--- config.mk ---
export PLATFORM = ihp-sg13g2
export DESIGN_NAME = key_sel_debounce_flat
export DESIGN_NICKNAME = d
export VERILOG_FILES = /design/src/rtl/key_sel_debounce_if.sv /design/src/rtl/key_sel_debounce.sv /design/src/flat_wrapper.sv
export SDC_FILE = /design/constraint.sdc
export NUM_CORES = 1
export LEC_CHECK = 0
export ABC_CLOCK_PERIOD_IN_PS = 3700
export CORE_MARGIN = 25
export CORE_UTILIZATION = 45
export CTS_BUF_LIST = sg13g2_buf_16
export DETAILED_ROUTE_END_ITERATION = 10
export DONT_BUFFER_PORTS = 1
export GPL_TIMING_DRIVEN = 0
export PLACE_DENSITY = 0.7
export SLEW_MARGIN = 20
export SYNTH_ARGS = -nofsm -noshare
export SYNTH_HDL_FRONTEND = slang
export SYNTH_SLANG_ARGS = --single-unit
--- constraint.sdc ---
create_clock -name clk -period 3.7 [get_ports clk]
set_clock_uncertainty 0.1 [all_clocks]
set_input_delay 0.185 -clock clk [delete_from_list [all_inputs] [get_ports clk]]
set_output_delay 0.185 -clock clk [all_outputs]
set_load 0.01 [all_outputs]
--- src/rtl/key_sel_debounce_if.sv ---
// Button/selection bundle between the raw push-buttons and the divider key input.
// Optional btn_stable member exists only when KEY_SEL_STATUS_EN is defined.
interface key_sel_debounce_if;
  logic [3:0] btn;
  logic [3:0] key;
  logic       changed;
  logic       sel_state;
`ifdef KEY_SEL_STATUS_EN
  logic [3:0] btn_stable;
`endif

  // No valid/ready here: key is always valid; changed is a one-cycle qualifier marking a new key.
`ifdef KEY_SEL_STATUS_EN
  modport master (output btn, input key, input changed, input sel_state, input btn_stable);
  modport slave  (input btn, output key, output changed, output sel_state, output btn_stable);
`else
  modport master (output btn, input key, input changed, input sel_state);
  modport slave  (input btn, output key, output changed, output sel_state);
`endif
endinterface

--- src/rtl/key_sel_debounce.sv ---
// Synchronise and debounce four push-buttons, then latch a press as a one-hot divider key.
// Define KEY_SEL_STATUS_EN to drive the debounced levels out on bus.btn_stable.
module key_sel_debounce #(
  parameter int         DEB_CYCLES  = 1000000,
  parameter int         CNT_W       = 20,
  parameter logic [3:0] DEFAULT_KEY = 4'b0001
) (
  input logic               clk,
  input logic               rst,
  key_sel_debounce_if.slave bus
);

  typedef enum logic {ARMED = 1'b0, HELD = 1'b1} sel_state_t;

  localparam logic [CNT_W-1:0] CNT_LAST = CNT_W'(DEB_CYCLES - 1);

  logic [3:0]       s1, s2;
  logic [3:0]       stable, stable_d;
  logic [CNT_W-1:0] cnt [4];
  logic [3:0]       press, pick;
  sel_state_t       state, state_nxt;
  logic [3:0]       key_q, key_nxt;
  logic             changed_q, changed_nxt;

  always_ff @(posedge clk or negedge rst) begin
    if (!rst) begin
      s1 <= '0;
      s2 <= '0;
    end else begin
      s1 <= bus.btn;
      s2 <= s1;
    end
  end

  // A level is accepted only after DEB_CYCLES uninterrupted cycles away from the stable value.
  always_ff @(posedge clk or negedge rst) begin
    if (!rst) begin
      stable   <= '0;
      stable_d <= '0;
      for (int i = 0; i < 4; i++) cnt[i] <= '0;
    end else begin
      stable_d <= stable;
      for (int i = 0; i < 4; i++) begin
        if (s2[i] == stable[i]) begin
          cnt[i] <= '0;
        end else if (cnt[i] == CNT_LAST) begin
          stable[i] <= s2[i];
          cnt[i]    <= '0;
        end else begin
          cnt[i] <= cnt[i] + CNT_W'(1);
        end
      end
    end
  end

  assign press = stable & ~stable_d;
  // Two's-complement trick isolates the lowest set bit, giving btn[0] top priority.
  assign pick  = press & (~press + 4'd1);

  always_ff @(posedge clk or negedge rst) begin
    if (!rst) begin
      state     <= ARMED;
      key_q     <= DEFAULT_KEY;
      changed_q <= 1'b0;
    end else begin
      state     <= state_nxt;
      key_q     <= key_nxt;
      changed_q <= changed_nxt;
    end
  end

  always_comb begin
    state_nxt = state;
    case (state)
      ARMED:   if (|press) state_nxt = HELD;
      HELD:    if (stable == 4'b0000) state_nxt = ARMED;
      default: state_nxt = ARMED;
    endcase
  end

  always_comb begin
    key_nxt     = key_q;
    changed_nxt = 1'b0;
    if (state == ARMED && (|press) && pick != key_q) begin
      key_nxt     = pick;
      changed_nxt = 1'b1;
    end
  end

  assign bus.key       = key_q;
  assign bus.changed   = changed_q;
  assign bus.sel_state = state;
`ifdef KEY_SEL_STATUS_EN
  assign bus.btn_stable = stable;
`endif

endmodule

--- src/flat_wrapper.sv ---
// flat-port wrapper written by rule: the top's interface ports become plain ports
module key_sel_debounce_flat 
#(
  parameter int         DEB_CYCLES  = 1000000,
  parameter int         CNT_W       = 20,
  parameter logic [3:0] DEFAULT_KEY = 4'b0001
)
  (clk, rst, bus_btn, bus_key, bus_changed, bus_sel_state);
  key_sel_debounce_if bus_i ();
  input logic clk;
  input logic rst;
  input wire logic [$bits(bus_i.btn)-1:0] bus_btn;
  output wire logic [$bits(bus_i.key)-1:0] bus_key;
  output wire logic [$bits(bus_i.changed)-1:0] bus_changed;
  output wire logic [$bits(bus_i.sel_state)-1:0] bus_sel_state;
  assign bus_i.btn = bus_btn;
  assign bus_key = bus_i.key;
  assign bus_changed = bus_i.changed;
  assign bus_sel_state = bus_i.sel_state;
  key_sel_debounce #(.DEB_CYCLES(DEB_CYCLES), .CNT_W(CNT_W), .DEFAULT_KEY(DEFAULT_KEY)) u_core (.clk(clk), .rst(rst), .bus(bus_i));
endmodule
--- ihp-sg13g2_excerpts/config.mk ---
# Some lines of ihp-sg13g2/config.mk
# A value set with ?= is a default, which the design's own settings replace.
export DONT_USE_CELLS += \
sg13g2_lgcp_1 \
sg13g2_sighold \
sg13g2_slgcp_1 \
sg13g2_dfrbp_2
export CORE_MARGIN ?= 17.5
export PLACE_DENSITY ?= 0.65
export MIN_ROUTING_LAYER    ?= Metal2
export MAX_ROUTING_LAYER    ?= Metal5
--- ihp-sg13g2_excerpts/tech.lef ---
# Some lines of ihp-sg13g2/lef/sg13g2_tech.lef
LAYER Metal1
  TYPE ROUTING ;
  DIRECTION HORIZONTAL ;
  PITCH 0.42 ;
  WIDTH 0.16 ;
END Metal1
LAYER Metal2
  TYPE ROUTING ;
  DIRECTION VERTICAL ;
  PITCH 0.48 ;
  WIDTH 0.20 ;
END Metal2
LAYER Metal3
  TYPE ROUTING ;
  DIRECTION HORIZONTAL ;
  PITCH 0.42 ;
  WIDTH 0.20 ;
END Metal3
LAYER Metal4
  TYPE ROUTING ;
  DIRECTION VERTICAL ;
  PITCH 0.48 ;
  WIDTH 0.20 ;
END Metal4
LAYER Metal5
  TYPE ROUTING ;
  DIRECTION HORIZONTAL ;
  PITCH 0.42 ;
  WIDTH 0.20 ;
END Metal5
# Some lines of ihp-sg13g2/lef/sg13g2_stdcell.lef
SITE CoreSite
  CLASS CORE ;
  SIZE 0.48 BY 3.78 ;
END CoreSite
--- ihp-sg13g2_excerpts/setRC.tcl ---
# Some lines of ihp-sg13g2/setRC.tcl
# Resistance in kohm and capacitance in pF, per um of wire. Final timing uses extracted values instead.
set_layer_rc -layer Metal2 -resistance 2.53519E-03 -capacitance 1.69121E-04
set_layer_rc -layer Metal3 -resistance 1.54329E-03 -capacitance 1.82832E-04
set_layer_rc -layer Metal4 -resistance 6.31424E-04 -capacitance 1.66454E-04
set_layer_rc -layer Metal5 -resistance 6.84051E-04 -capacitance 8.57431E-05
set_wire_rc -signal -resistance 2.07259E-03 -capacitance 1.73072E-04
set_wire_rc -clock -resistance 2.48603E-03 -capacitance 1.44812E-04
--- ihp-sg13g2_excerpts/cells.lib ---
/* An excerpt, not the whole library; the values are those that the flow read. It holds, for a
   selection of cell families, the type with the most instances after synthesis (run 1). Some cells
   of the worst setup path after synthesis (run 1) are included. Some of that path's arcs have their
   delay table, with only the index points near the path's slews and loads. Of an arc's conditions,
   only those that set its delay on the path are kept. Everything else is left out. */
/* ihp-sg13g2/lib/sg13g2_stdcell_typ_1p20V_25C.lib */
library (sg13g2_stdcell_typ_1p20V_25C) {
  delay_model : table_lookup;
  capacitive_load_unit (1,pf);
  leakage_power_unit : "1pW";
  time_unit : "1ns";
  voltage_unit : "1V";
  nom_temperature : 25;
  nom_voltage : 1.2;
  operating_conditions (sg13g2_stdcell_typ_1p20V_25C) {
    process : 1;
    temperature : 25;
    voltage : 1.2;
  }
  lu_table_template (TIMING_DELAY_7x7ds1) {
    variable_1 : input_net_transition;
    variable_2 : total_output_net_capacitance;
  }
  cell (sg13g2_and4_1) {
    area : 14.5152;
    pin (X) {
      direction : "output";
      function : "(A*B*C*D)";
      timing () {
        related_pin : "C";
        timing_sense : positive_unate;
        timing_type : combinational;
        cell_rise (TIMING_DELAY_7x7ds1) {
          index_1 ("0.0186, 0.0966");
          index_2 ("0.001, 0.0234");
          values ( \
            "0.135677, 0.218892", \
            "0.163985, 0.247489" \
          );
        }
      }
    }
    pin (A) {
      direction : "input";
      capacitance : 0.00236977;
    }
    pin (B) {
      direction : "input";
      capacitance : 0.00249579;
    }
    pin (C) {
      direction : "input";
      capacitance : 0.00249119;
    }
    pin (D) {
      direction : "input";
      capacitance : 0.00249915;
    }
  }
  cell (sg13g2_dfrbpq_1) {
    area : 48.9888;
    cell_leakage_power : 510.516;
    pin (Q) {
      direction : "output";
      function : "IQ";
      timing () {
        related_pin : "CLK";
        timing_sense : non_unate;
        timing_type : rising_edge;
        cell_rise (TIMING_DELAY_7x7ds1) {
          index_1 ("0.0186, 0.0966");
          index_2 ("0.001, 0.0234");
          values ( \
            "0.156312, 0.221556", \
            "0.193883, 0.259702" \
          );
        }
      }
    }
    pin (CLK) {
      direction : "input";
      capacitance : 0.00276968;
    }
    pin (D) {
      direction : "input";
      capacitance : 0.00141962;
    }
    pin (RESET_B) {
      direction : "input";
      capacitance : 0.00508666;
    }
    ff (IQ,IQN) {
      clear : "RESET_B'";
      clocked_on : "CLK";
      next_state : "D";
    }
  }
  cell (sg13g2_inv_1) {
    area : 5.4432;
    cell_leakage_power : 63.0032;
    pin (Y) {
      direction : "output";
      function : "!(A)";
    }
    pin (A) {
      direction : "input";
      capacitance : 0.00286745;
    }
  }
  cell (sg13g2_nand3_1) {
    area : 9.072;
    cell_leakage_power : 87.1848;
    pin (Y) {
      direction : "output";
      function : "!(A*B*C)";
    }
    pin (A) {
      direction : "input";
      capacitance : 0.00287977;
    }
    pin (B) {
      direction : "input";
      capacitance : 0.00300949;
    }
    pin (C) {
      direction : "input";
      capacitance : 0.00297917;
    }
  }
  cell (sg13g2_nand4_1) {
    area : 10.8864;
    pin (Y) {
      direction : "output";
      function : "!(A*B*C*D)";
      timing () {
        related_pin : "D";
        timing_sense : negative_unate;
        timing_type : combinational;
        cell_fall (TIMING_DELAY_7x7ds1) {
          index_1 ("0.0186, 0.0966");
          index_2 ("0.001, 0.0234");
          values ( \
            "0.0829563, 0.26089", \
            "0.108794, 0.289985" \
          );
        }
      }
    }
    pin (A) {
      direction : "input";
      capacitance : 0.00287103;
    }
    pin (B) {
      direction : "input";
      capacitance : 0.00301034;
    }
    pin (C) {
      direction : "input";
      capacitance : 0.00302907;
    }
    pin (D) {
      direction : "input";
      capacitance : 0.00299934;
    }
  }
  cell (sg13g2_nor2_1) {
    area : 7.2576;
    cell_leakage_power : 82.9235;
    pin (Y) {
      direction : "output";
      function : "!(A+B)";
      timing () {
        related_pin : "B";
        timing_sense : negative_unate;
        timing_type : combinational;
        cell_rise (TIMING_DELAY_7x7ds1) {
          index_1 ("0.0186, 0.0966");
          index_2 ("0.001, 0.0234");
          values ( \
            "0.0354437, 0.167884", \
            "0.0583183, 0.203188" \
          );
        }
      }
    }
    pin (A) {
      direction : "input";
      capacitance : 0.00304068;
    }
    pin (B) {
      direction : "input";
      capacitance : 0.00291906;
    }
  }
  cell (sg13g2_xor2_1) {
    area : 14.5152;
    cell_leakage_power : 184.817;
    pin (X) {
      direction : "output";
      function : "(A^B)";
      timing () {
        related_pin : "B";
        timing_sense : positive_unate;
        timing_type : combinational;
        when : "!A";
        cell_fall (TIMING_DELAY_7x7ds1) {
          index_1 ("0.0966, 0.174");
          index_2 ("0.001, 0.0234");
          values ( \
            "0.112178, 0.174534", \
            "0.133433, 0.197358" \
          );
        }
      }
    }
    pin (A) {
      direction : "input";
      capacitance : 0.00574527;
    }
    pin (B) {
      direction : "input";
      capacitance : 0.00513561;
    }
  }
}
Cells and area after synthesis (run 1), for the excerpt's cell types
- cells by type (library cell ; count ; area (um^2)):
    dfrbpq_1 ; 102 ; 4996.9
    nor2_1 ; 90 ; 653.2
    xor2_1 ; 42 ; 609.6
    nand3_1 ; 25 ; 226.8
    nand4_1 ; 23 ; 250.4
    inv_1 ; 20 ; 108.9
    and4_1 ; 8 ; 116.1
    types not in the excerpt (19) ; 149 ; 1685.6
    total ; 459 ; 8647.4

Worst setup path after synthesis (run 1), arc by arc
Ideal clock, no wire load.
- path type: reg-to-reg
- clock arrival at the launching flip-flop: 0.0000 ns
- arc by arc (library cell ; timing arc ; edge in and out ; slew at the input (ns) ; fanout ; output load (pF) ; cell delay (ns)):
    dfrbpq_1 ; CLK to Q ; rise to rise ; 0.0000 ; 5 ; 0.0169 ; 0.1935
    and4_1 ; B to X ; rise to rise ; 0.0780 ; 1 ; 0.0027 ; 0.1562
    buf_2 ; A to X ; rise to rise ; 0.0380 ; 5 ; 0.0160 ; 0.0884
    and4_1 ; C to X ; rise to rise ; 0.0447 ; 1 ; 0.0027 ; 0.1513
    buf_2 ; A to X ; rise to rise ; 0.0381 ; 6 ; 0.0206 ; 0.0956
    nand4_1 ; D to Y ; rise to fall ; 0.0537 ; 1 ; 0.0050 ; 0.1271
    xor2_1 ; B to X ; fall to fall ; 0.1008 ; 1 ; 0.0028 ; 0.1185
    nor2_1 ; B to Y ; fall to rise ; 0.0525 ; 1 ; 0.0014 ; 0.0479
- data arrival time: 0.9785 ns
- required time: 3.4778 ns
- slack: 2.4993 ns

==> out/results.ini, run 1 <==
[clock_tree]
cts_resized = 0
cts_num_sinks = 102
cts_root_buf = buf_16
clk_latency_ns = 0.21
numCtsBuffers = 17
cts_tree = done
clk_path_buf_depth = 2
cts_setup_buffers = 0
ctsHoldBuffers = 4
htree_levels = 4
clk_pin_slew_worst_paths_ns = 0.03

[sta]
setup_violations = 0
slew_viol_final = 0
max_freq_mhz = 744
max-slew-margin-rel = 0.896
whs_ns = -0.0142
rsz0062_at_grt = false
period_share = 0.363
period_needed_ns = 1.34
hold_viol_final = 7
tightest_slew_ns = 0.260
drv_fanout = 1
fin_setup_tns_ns = 0

[grt]
grt_use_total = 0.0428
grt_pass1_wl_um = 18400
grt-ovfl-total = 0
grt_pass1_vias = 3157
antenna_found_initial = 0
grt_start_max_net_pins = 103

[pwr]
max-vdd-ir-drop_uv = 5420
p_leak_nw = 629
clock_power_share = 0.391
combPwrFrac = 0.009
power_density_nw_per_um2 = 264
swShare = 0.133
power.switching_mw = 0.336
p_int_mw = 2.19
pwr-share-seq = 0.600

[yosys]
synth_seq_cells = 102
synth_largest_area_cell = dfrbpq_1
yosys-top-cells-count = dfrbpq_1 (102), nor2_1 (90), xor2_1 (42), xnor2_1 (37), nand3_1 (25)
yosysUniqueCellTypes = 26
yosys_warnings = 1
synthCells = 459
yosysTopAreaCellShare = 0.578
synth_ff_type = dfrbpq_1
synth_area_per_cell_um2 = 18.8
ys_top_cells_by_area = dfrbpq_1 (58%), nor2_1 (7.6%), xor2_1 (7.0%)
yosysMostFrequentCell = dfrbpq_1
syn-num-nets = 465
yosysSeqAreaShare = 0.578
syn_area_um2 = 8650

[routing]
post_drt_wl_per_cell_um = 21.6
drt-pass1-iter-count = 4
drc = 0
wl_um = 10700
vias_per_cell = 6.13
antenna_left = 0
drtIter0Drc = 150
vias = 3033

[critical_path]
criticalPathCategory = flip-flop to flip-flop
required_ns = 3.69
crit_path_start_kind = flip-flop
arrival_ns = 1.33
setup.worst_path.end_class = flip-flop
r2r_setup_slack_ns = 2.36
worst-path-max-fanout = 8

[finish]
nFillCells = 1024
instances_no_fill = 495
drive_above_1_share = 0.0727
syn_to_final_growth_pct = 10.7
nets = 493
antenna_cells = 0

[floorplan]
die_x_um = 189
coreArea_um2 = 18700
io_pins = 12
num_rows = 36
die_area_um2 = 35600
die_h_um = 189
start_util = 0.461
tap_cells = 0

[place]
hpwl_um = 7270
dpl.cell_count = 464
port_buffers = 0
gp_congestion = 0.448

[run_status]
violations = negative hold slack, max-fanout violations
outcome = finished with violations

[run]
drv_cap = 0

[hold_path]
hold_class = primary input to asynchronous set/reset pin

-- state kept, by name, summed over array words and instances (netlist names) --
signal,cells
u_core.bus.changed,1
u_core.s2,4
u_core.bus.sel_state,1
u_core.stable_d,4
u_core.stable,4
u_core.cnt,80
u_core.bus.key,4
u_core.s1,4
-- logic make-up (layout without fill, tap and decap cells) --
logic type	after synthesis	after routing	synth area share
compound gates	14	14	0.0159
xor+xnor	79	79	0.133
buf+inv	40	76	0.0371
flops	102	102	0.578
mux	5	5	0.0105
simple gates	219	219	0.226
-- final timing paths --
path                                from             end  depth (start not counted)
max in group asynchronous            rst  u_core.cnt[38]                          0
min in group clk            u_core.s1[2]    u_core.s2[2]                          0
setup reg to reg           u_core.cnt[9]  u_core.cnt[18]                          7
hold reg to reg             u_core.s1[2]    u_core.s2[2]                          0
hold / removal                       rst  u_core.cnt[70]                          0
setup / recovery           u_core.cnt[9]  u_core.cnt[18]                          7
-- per-layer routing --
layer	wire length (µm)	vias to the layer above	track usage	part of all wire
Metal1	-	1663	-	-
Metal2	6050	1355	0.110	0.57
Metal3	4560	15	0.0662	0.43
Metal4	68	0	0	0.0064
Metal5	0	-	0	0
-- area by class of cell --
class,count,area (µm²),area share
Clock buffer,17,771,0.0805
Clock inverter,10,54.4,0.00569
Inverter,20,109,0.0114
Timing Repair Buffer,9,102,0.0106
Sequential cell,102,5000,0.522
Multi-Input combinational cell,317,3330,0.348
Buffer,20,212,0.0222
-- worst max-delay path, stage by stage, from the launching register on --
cell and delay [ns]:
dfrbpq_1 0.17, buf_2 0.07, buf_1 0.15, and4_1 0.18, and4_1 0.22, nand4_1 0.15
xor2_1 0.12, nor2_1 0.06
-- power by group through the flow --
stage	Sequential (mW)	Combinational, mW	Clock (mW)
finish	1.52	0.0238	0.987
global route	1.51	0.0272	1.04
CTS	1.51	0.0243	1.00
detailed placement	1.53	0.0214	0
global placement	1.53	0.0196	0
floorplan	1.53	0.0161	0
-- layout by cell type (no fill, tap or decap), types with 5 or more instances in the layout --
cell / synthesis / final
a21oi_1: 5 / 5
and4_1: 8 / 8
buf_1: 7 / 12
buf_16: 0 / 17
buf_2: 10 / 10
dfrbpq_1: 102 / 102
inv_1: 20 / 30
mux2_1: 5 / 5
nand2_1: 22 / 22
nand2b_1: 11 / 11
nand3_1: 25 / 25
nand4_1: 23 / 23
nor2_1: 90 / 90
nor3_1: 9 / 9
nor4_1: 13 / 13
o21ai_1: 6 / 6
xnor2_1: 37 / 37
xor2_1: 42 / 42
-- stage by stage --
stage	hold slack [ns]	worst slack [ns]	total power, mW	instance area (µm²)	utilization
4_1_cts	0.0173	2.35	2.54	9570	0.511
6_report	-0.0142	2.36	2.53	9570	0.511
5_1_grt	0.0249	2.25	2.59	9570	0.511
3_3_place_gp	0.0853	2.41	1.55	8650	0.461
3_5_place_dp	0.0842	2.37	1.55	8680	0.463
2_1_floorplan	0.0836	2.50	1.54	8650	-
Power figures use the tool's default switching activity.
==> run 2, diff against run 1 <==
- ABC_CLOCK_PERIOD_IN_PS: 3700 -> 1250
- clock period: 3.7 -> 1.25 ns (I/O delays scaled with it)
==> run 2 against run 1 <==
Compared with the run above: the run ends with negative hold slack, max-fanout violations, negative setup slack unresolved; non-clock buffer count rose by 30; via count increased by 4.1%; maximum frequency up 5.2%; worst setup slack got worse by 2.4 ns; clock-buffer cell count is the same; sequential cell count unchanged; total power grew to 3.0 times the previous value; wire length up 6.1%; sequential share of layout area fell by 2.1 points; sequential power increased to 3.0 times the previous value; first-iteration DRC count fell by 20%; critical path depth did not move; critical endpoint is now u_core.cnt[34].
==> out/results.ini, run 2 (same netlist as run 1, synthesis figures left out) <==
[routing]
drc = 0  ; unchanged
vias = 3156  ; was 3033
wl_um = 11300  ; was 10700 µm
drt-pass1-iter-count = 4  ; unchanged
post_drt_wl_per_cell_um = 21.6  ; about the same
routed-wl-metal4_um = 71  ; was 68 µm
dr_wl_metal3_um = 4660  ; was 4560 µm
vias_per_cell = 6.01  ; was 6.13
wl_metal2_um = 6600  ; was 6050 µm
antenna_left = 0  ; unchanged
top_layer_used = Metal4  ; unchanged
drtIter0Drc = 120  ; was 150

[grt]
grt_pass1_vias = 3162  ; was 3157
grt_pass1_wl_um = 18500  ; was 18400 µm
grt-ovfl-total = 0  ; unchanged
antenna_found_initial = 0  ; unchanged
grt_use_total = 0.0431  ; was 0.0428
grt_start_max_net_pins = 103  ; unchanged

[critical_path]
max_stage_delay_ns = 0.21  ; was 0.22 ns
required_ns = 1.24  ; was 3.69 ns
arrival_ns = 1.26  ; was 1.33 ns
crit_path_start_kind = flip-flop  ; unchanged
cp_slowest_cell = dfrbpq_2  ; was and4_1
worst-path-max-fanout = 6  ; was 8
crit_path_cell_trace = nand4_1, buf_8, nor3_2, buf_1, nand3_1, xnor2_1, nor2_1  ; was buf_2, buf_1, and4_1, and4_1, nand4_1, xor2_1, nor2_1
path_buf_inv = 2  ; unchanged
setup.worst_path.end_class = flip-flop  ; unchanged
criticalPathCategory = flip-flop to flip-flop  ; unchanged
crit_family = simple AND/OR/NAND/NOR gates  ; unchanged

[clock_tree]
clk_pin_slew_worst_paths_ns = 0.03  ; about the same
cts_num_sinks = 102  ; unchanged
clk_path_buf_depth = 2  ; unchanged
ctsHoldBuffers = 4  ; unchanged
numCtsBuffers = 17  ; unchanged
htree_levels = 4  ; unchanged
cts_root_buf = buf_16  ; unchanged
clk_latency_ns = 0.21  ; about the same
cts_tree = done  ; unchanged

[finish]
drive_above_1_share = 0.149  ; was 0.0727
instances_no_fill = 525  ; was 495
design_area_um2 = 10000  ; was 9570 µm²
most-common-layout-cells = dfrbpq_1 (89), nor2_1 (78), xor2_1 (42)  ; was dfrbpq_1 (102), nor2_1 (90), xor2_1 (42)
largest_reg_flops = 80  ; unchanged
final_common_cell = dfrbpq_1  ; unchanged
nets = 523  ; was 493
top_register = u_core.cnt  ; unchanged
syn_to_final_growth_pct = 15.8  ; was 10.7%
antenna_cells = 0  ; unchanged
final_core_util = 0.534  ; was 0.511

[run_status]
outcome = finished with violations  ; unchanged
violations = negative hold slack, max-fanout violations, negative setup slack  ; was negative hold slack, max-fanout violations

[sta]
setup_violations = 2  ; was 0
period_needed_ns = 1.28  ; was 1.34 ns
drv_fanout = 1  ; unchanged
whs_ns = -0.135  ; was -0.0142 ns
slew_viol_final = 0  ; unchanged
fin_setup_tns_ns = -0.0362  ; was 0 ns
fin_ws_ns = -0.0265  ; was 2.36 ns
hold_viol_final = 102  ; was 7
tightest_slew_ns = 0.234  ; was 0.260 ns
max_freq_mhz = 783  ; was 744 MHz
rsz0062_at_grt = true  ; was false
max-slew-margin-rel = 0.907  ; was 0.896
period_share = 1.02  ; was 0.363

[place]
dp_slack_ns = -0.0785  ; was 2.37 ns
place_area_um2 = 8680  ; unchanged
gp_congestion = 0.448  ; unchanged
dpl.cell_count = 464  ; unchanged
port_buffers = 0  ; unchanged
hpwl_um = 7270  ; unchanged

[pwr]
p_leak_nw = 606  ; was 629 nW
max-vdd-ir-drop_uv = 11500  ; was 5420 µV
power_density_nw_per_um2 = 749  ; was 264 nW/µm²

[floorplan]
io_pins = 12  ; unchanged
die_h_um = 189  ; unchanged
coreArea_um2 = 18700  ; unchanged
die_x_um = 189  ; unchanged
num_rows = 36  ; unchanged
die_area_um2 = 35600  ; unchanged
tap_cells = 0  ; unchanged
start_util = 0.461  ; unchanged

[hold_path]
hold_class = primary input to asynchronous set/reset pin  ; unchanged

[run]
drv_cap = 0  ; unchanged

==> run 2: cell types whose count changed in the layout (fill, tap and decap cells not counted), sizes merged <==
cell | previous run | this run
buf | 42 | 72
==> run 2: through the flow <==
step	hold WS (ns)	power [mW]
final	-0.135	7.50
after global routing	-0.0975	7.68
after CTS	-0.105	7.53
after detailed placement	-0.00493	4.58
after global placement	-0.00493	4.57
after floorplan	-0.00527	4.56
==> run 2: per-layer routing <==
| layer | global-route usage | up-vias |
|---|---|---|
| Metal5 | 0 | - |
| Metal4 | 0 | 0 |
| Metal3 | 0.0665 | 18 |
| Metal2 | 0.111 | 1411 |
| Metal1 | - | 1727 |
==> run 2: worst paths after layout <==
path,from,to,slack [ns],cells past startpoint
max,u_core.cnt[20],u_core.cnt[34],-0.03,7
min,rst,u_core.cnt[70],-0.14,0
max reg2reg,u_core.cnt[20],u_core.cnt[34],-0.03,7
min reg2reg,u_core.s1[2],u_core.s2[2],0.09,0
max in group asynchronous,rst,u_core.cnt[25],1.12,0
min in group clk,u_core.s1[2],u_core.s2[2],0.09,0
==> run 2: final cells by class <==
class | instances | area (µm²)
Clock buffer | 17 | 771
Timing Repair Buffer | 43 | 394
Inverter | 20 | 109
Buffer | 16 | 229
Clock inverter | 10 | 54.4
Multi-Input combinational cell | 317 | 3440
Sequential cell | 102 | 5020
Fill cell | 1008 | 8730
==> run 2: power breakdown <==
group          internal [mW]  switching [mW]
registers               4.47          0.0207
clock network           1.99           0.935
logic                 0.0414          0.0457
==> run 2: timing repair <==
| action | in CTS | in global routing |
|---|---|---|
| hold endpoints to repair | 106 | 74 |
| setup buffers | 8 | 26 |
| setup endpoints to repair | 36 | 48 |
| pin swaps | 14 | 33 |
| resized for setup | 9 | 40 |
==> run 2: worst reg2reg max path, stage by stage, from the launching register on <==
cell	delay (ns)
dfrbpq_2	0.21
nand4_1	0.17
buf_8	0.13
nor3_2	0.17
buf_1	0.12
nand3_1	0.10
xnor2_1	0.11
nor2_1	0.06
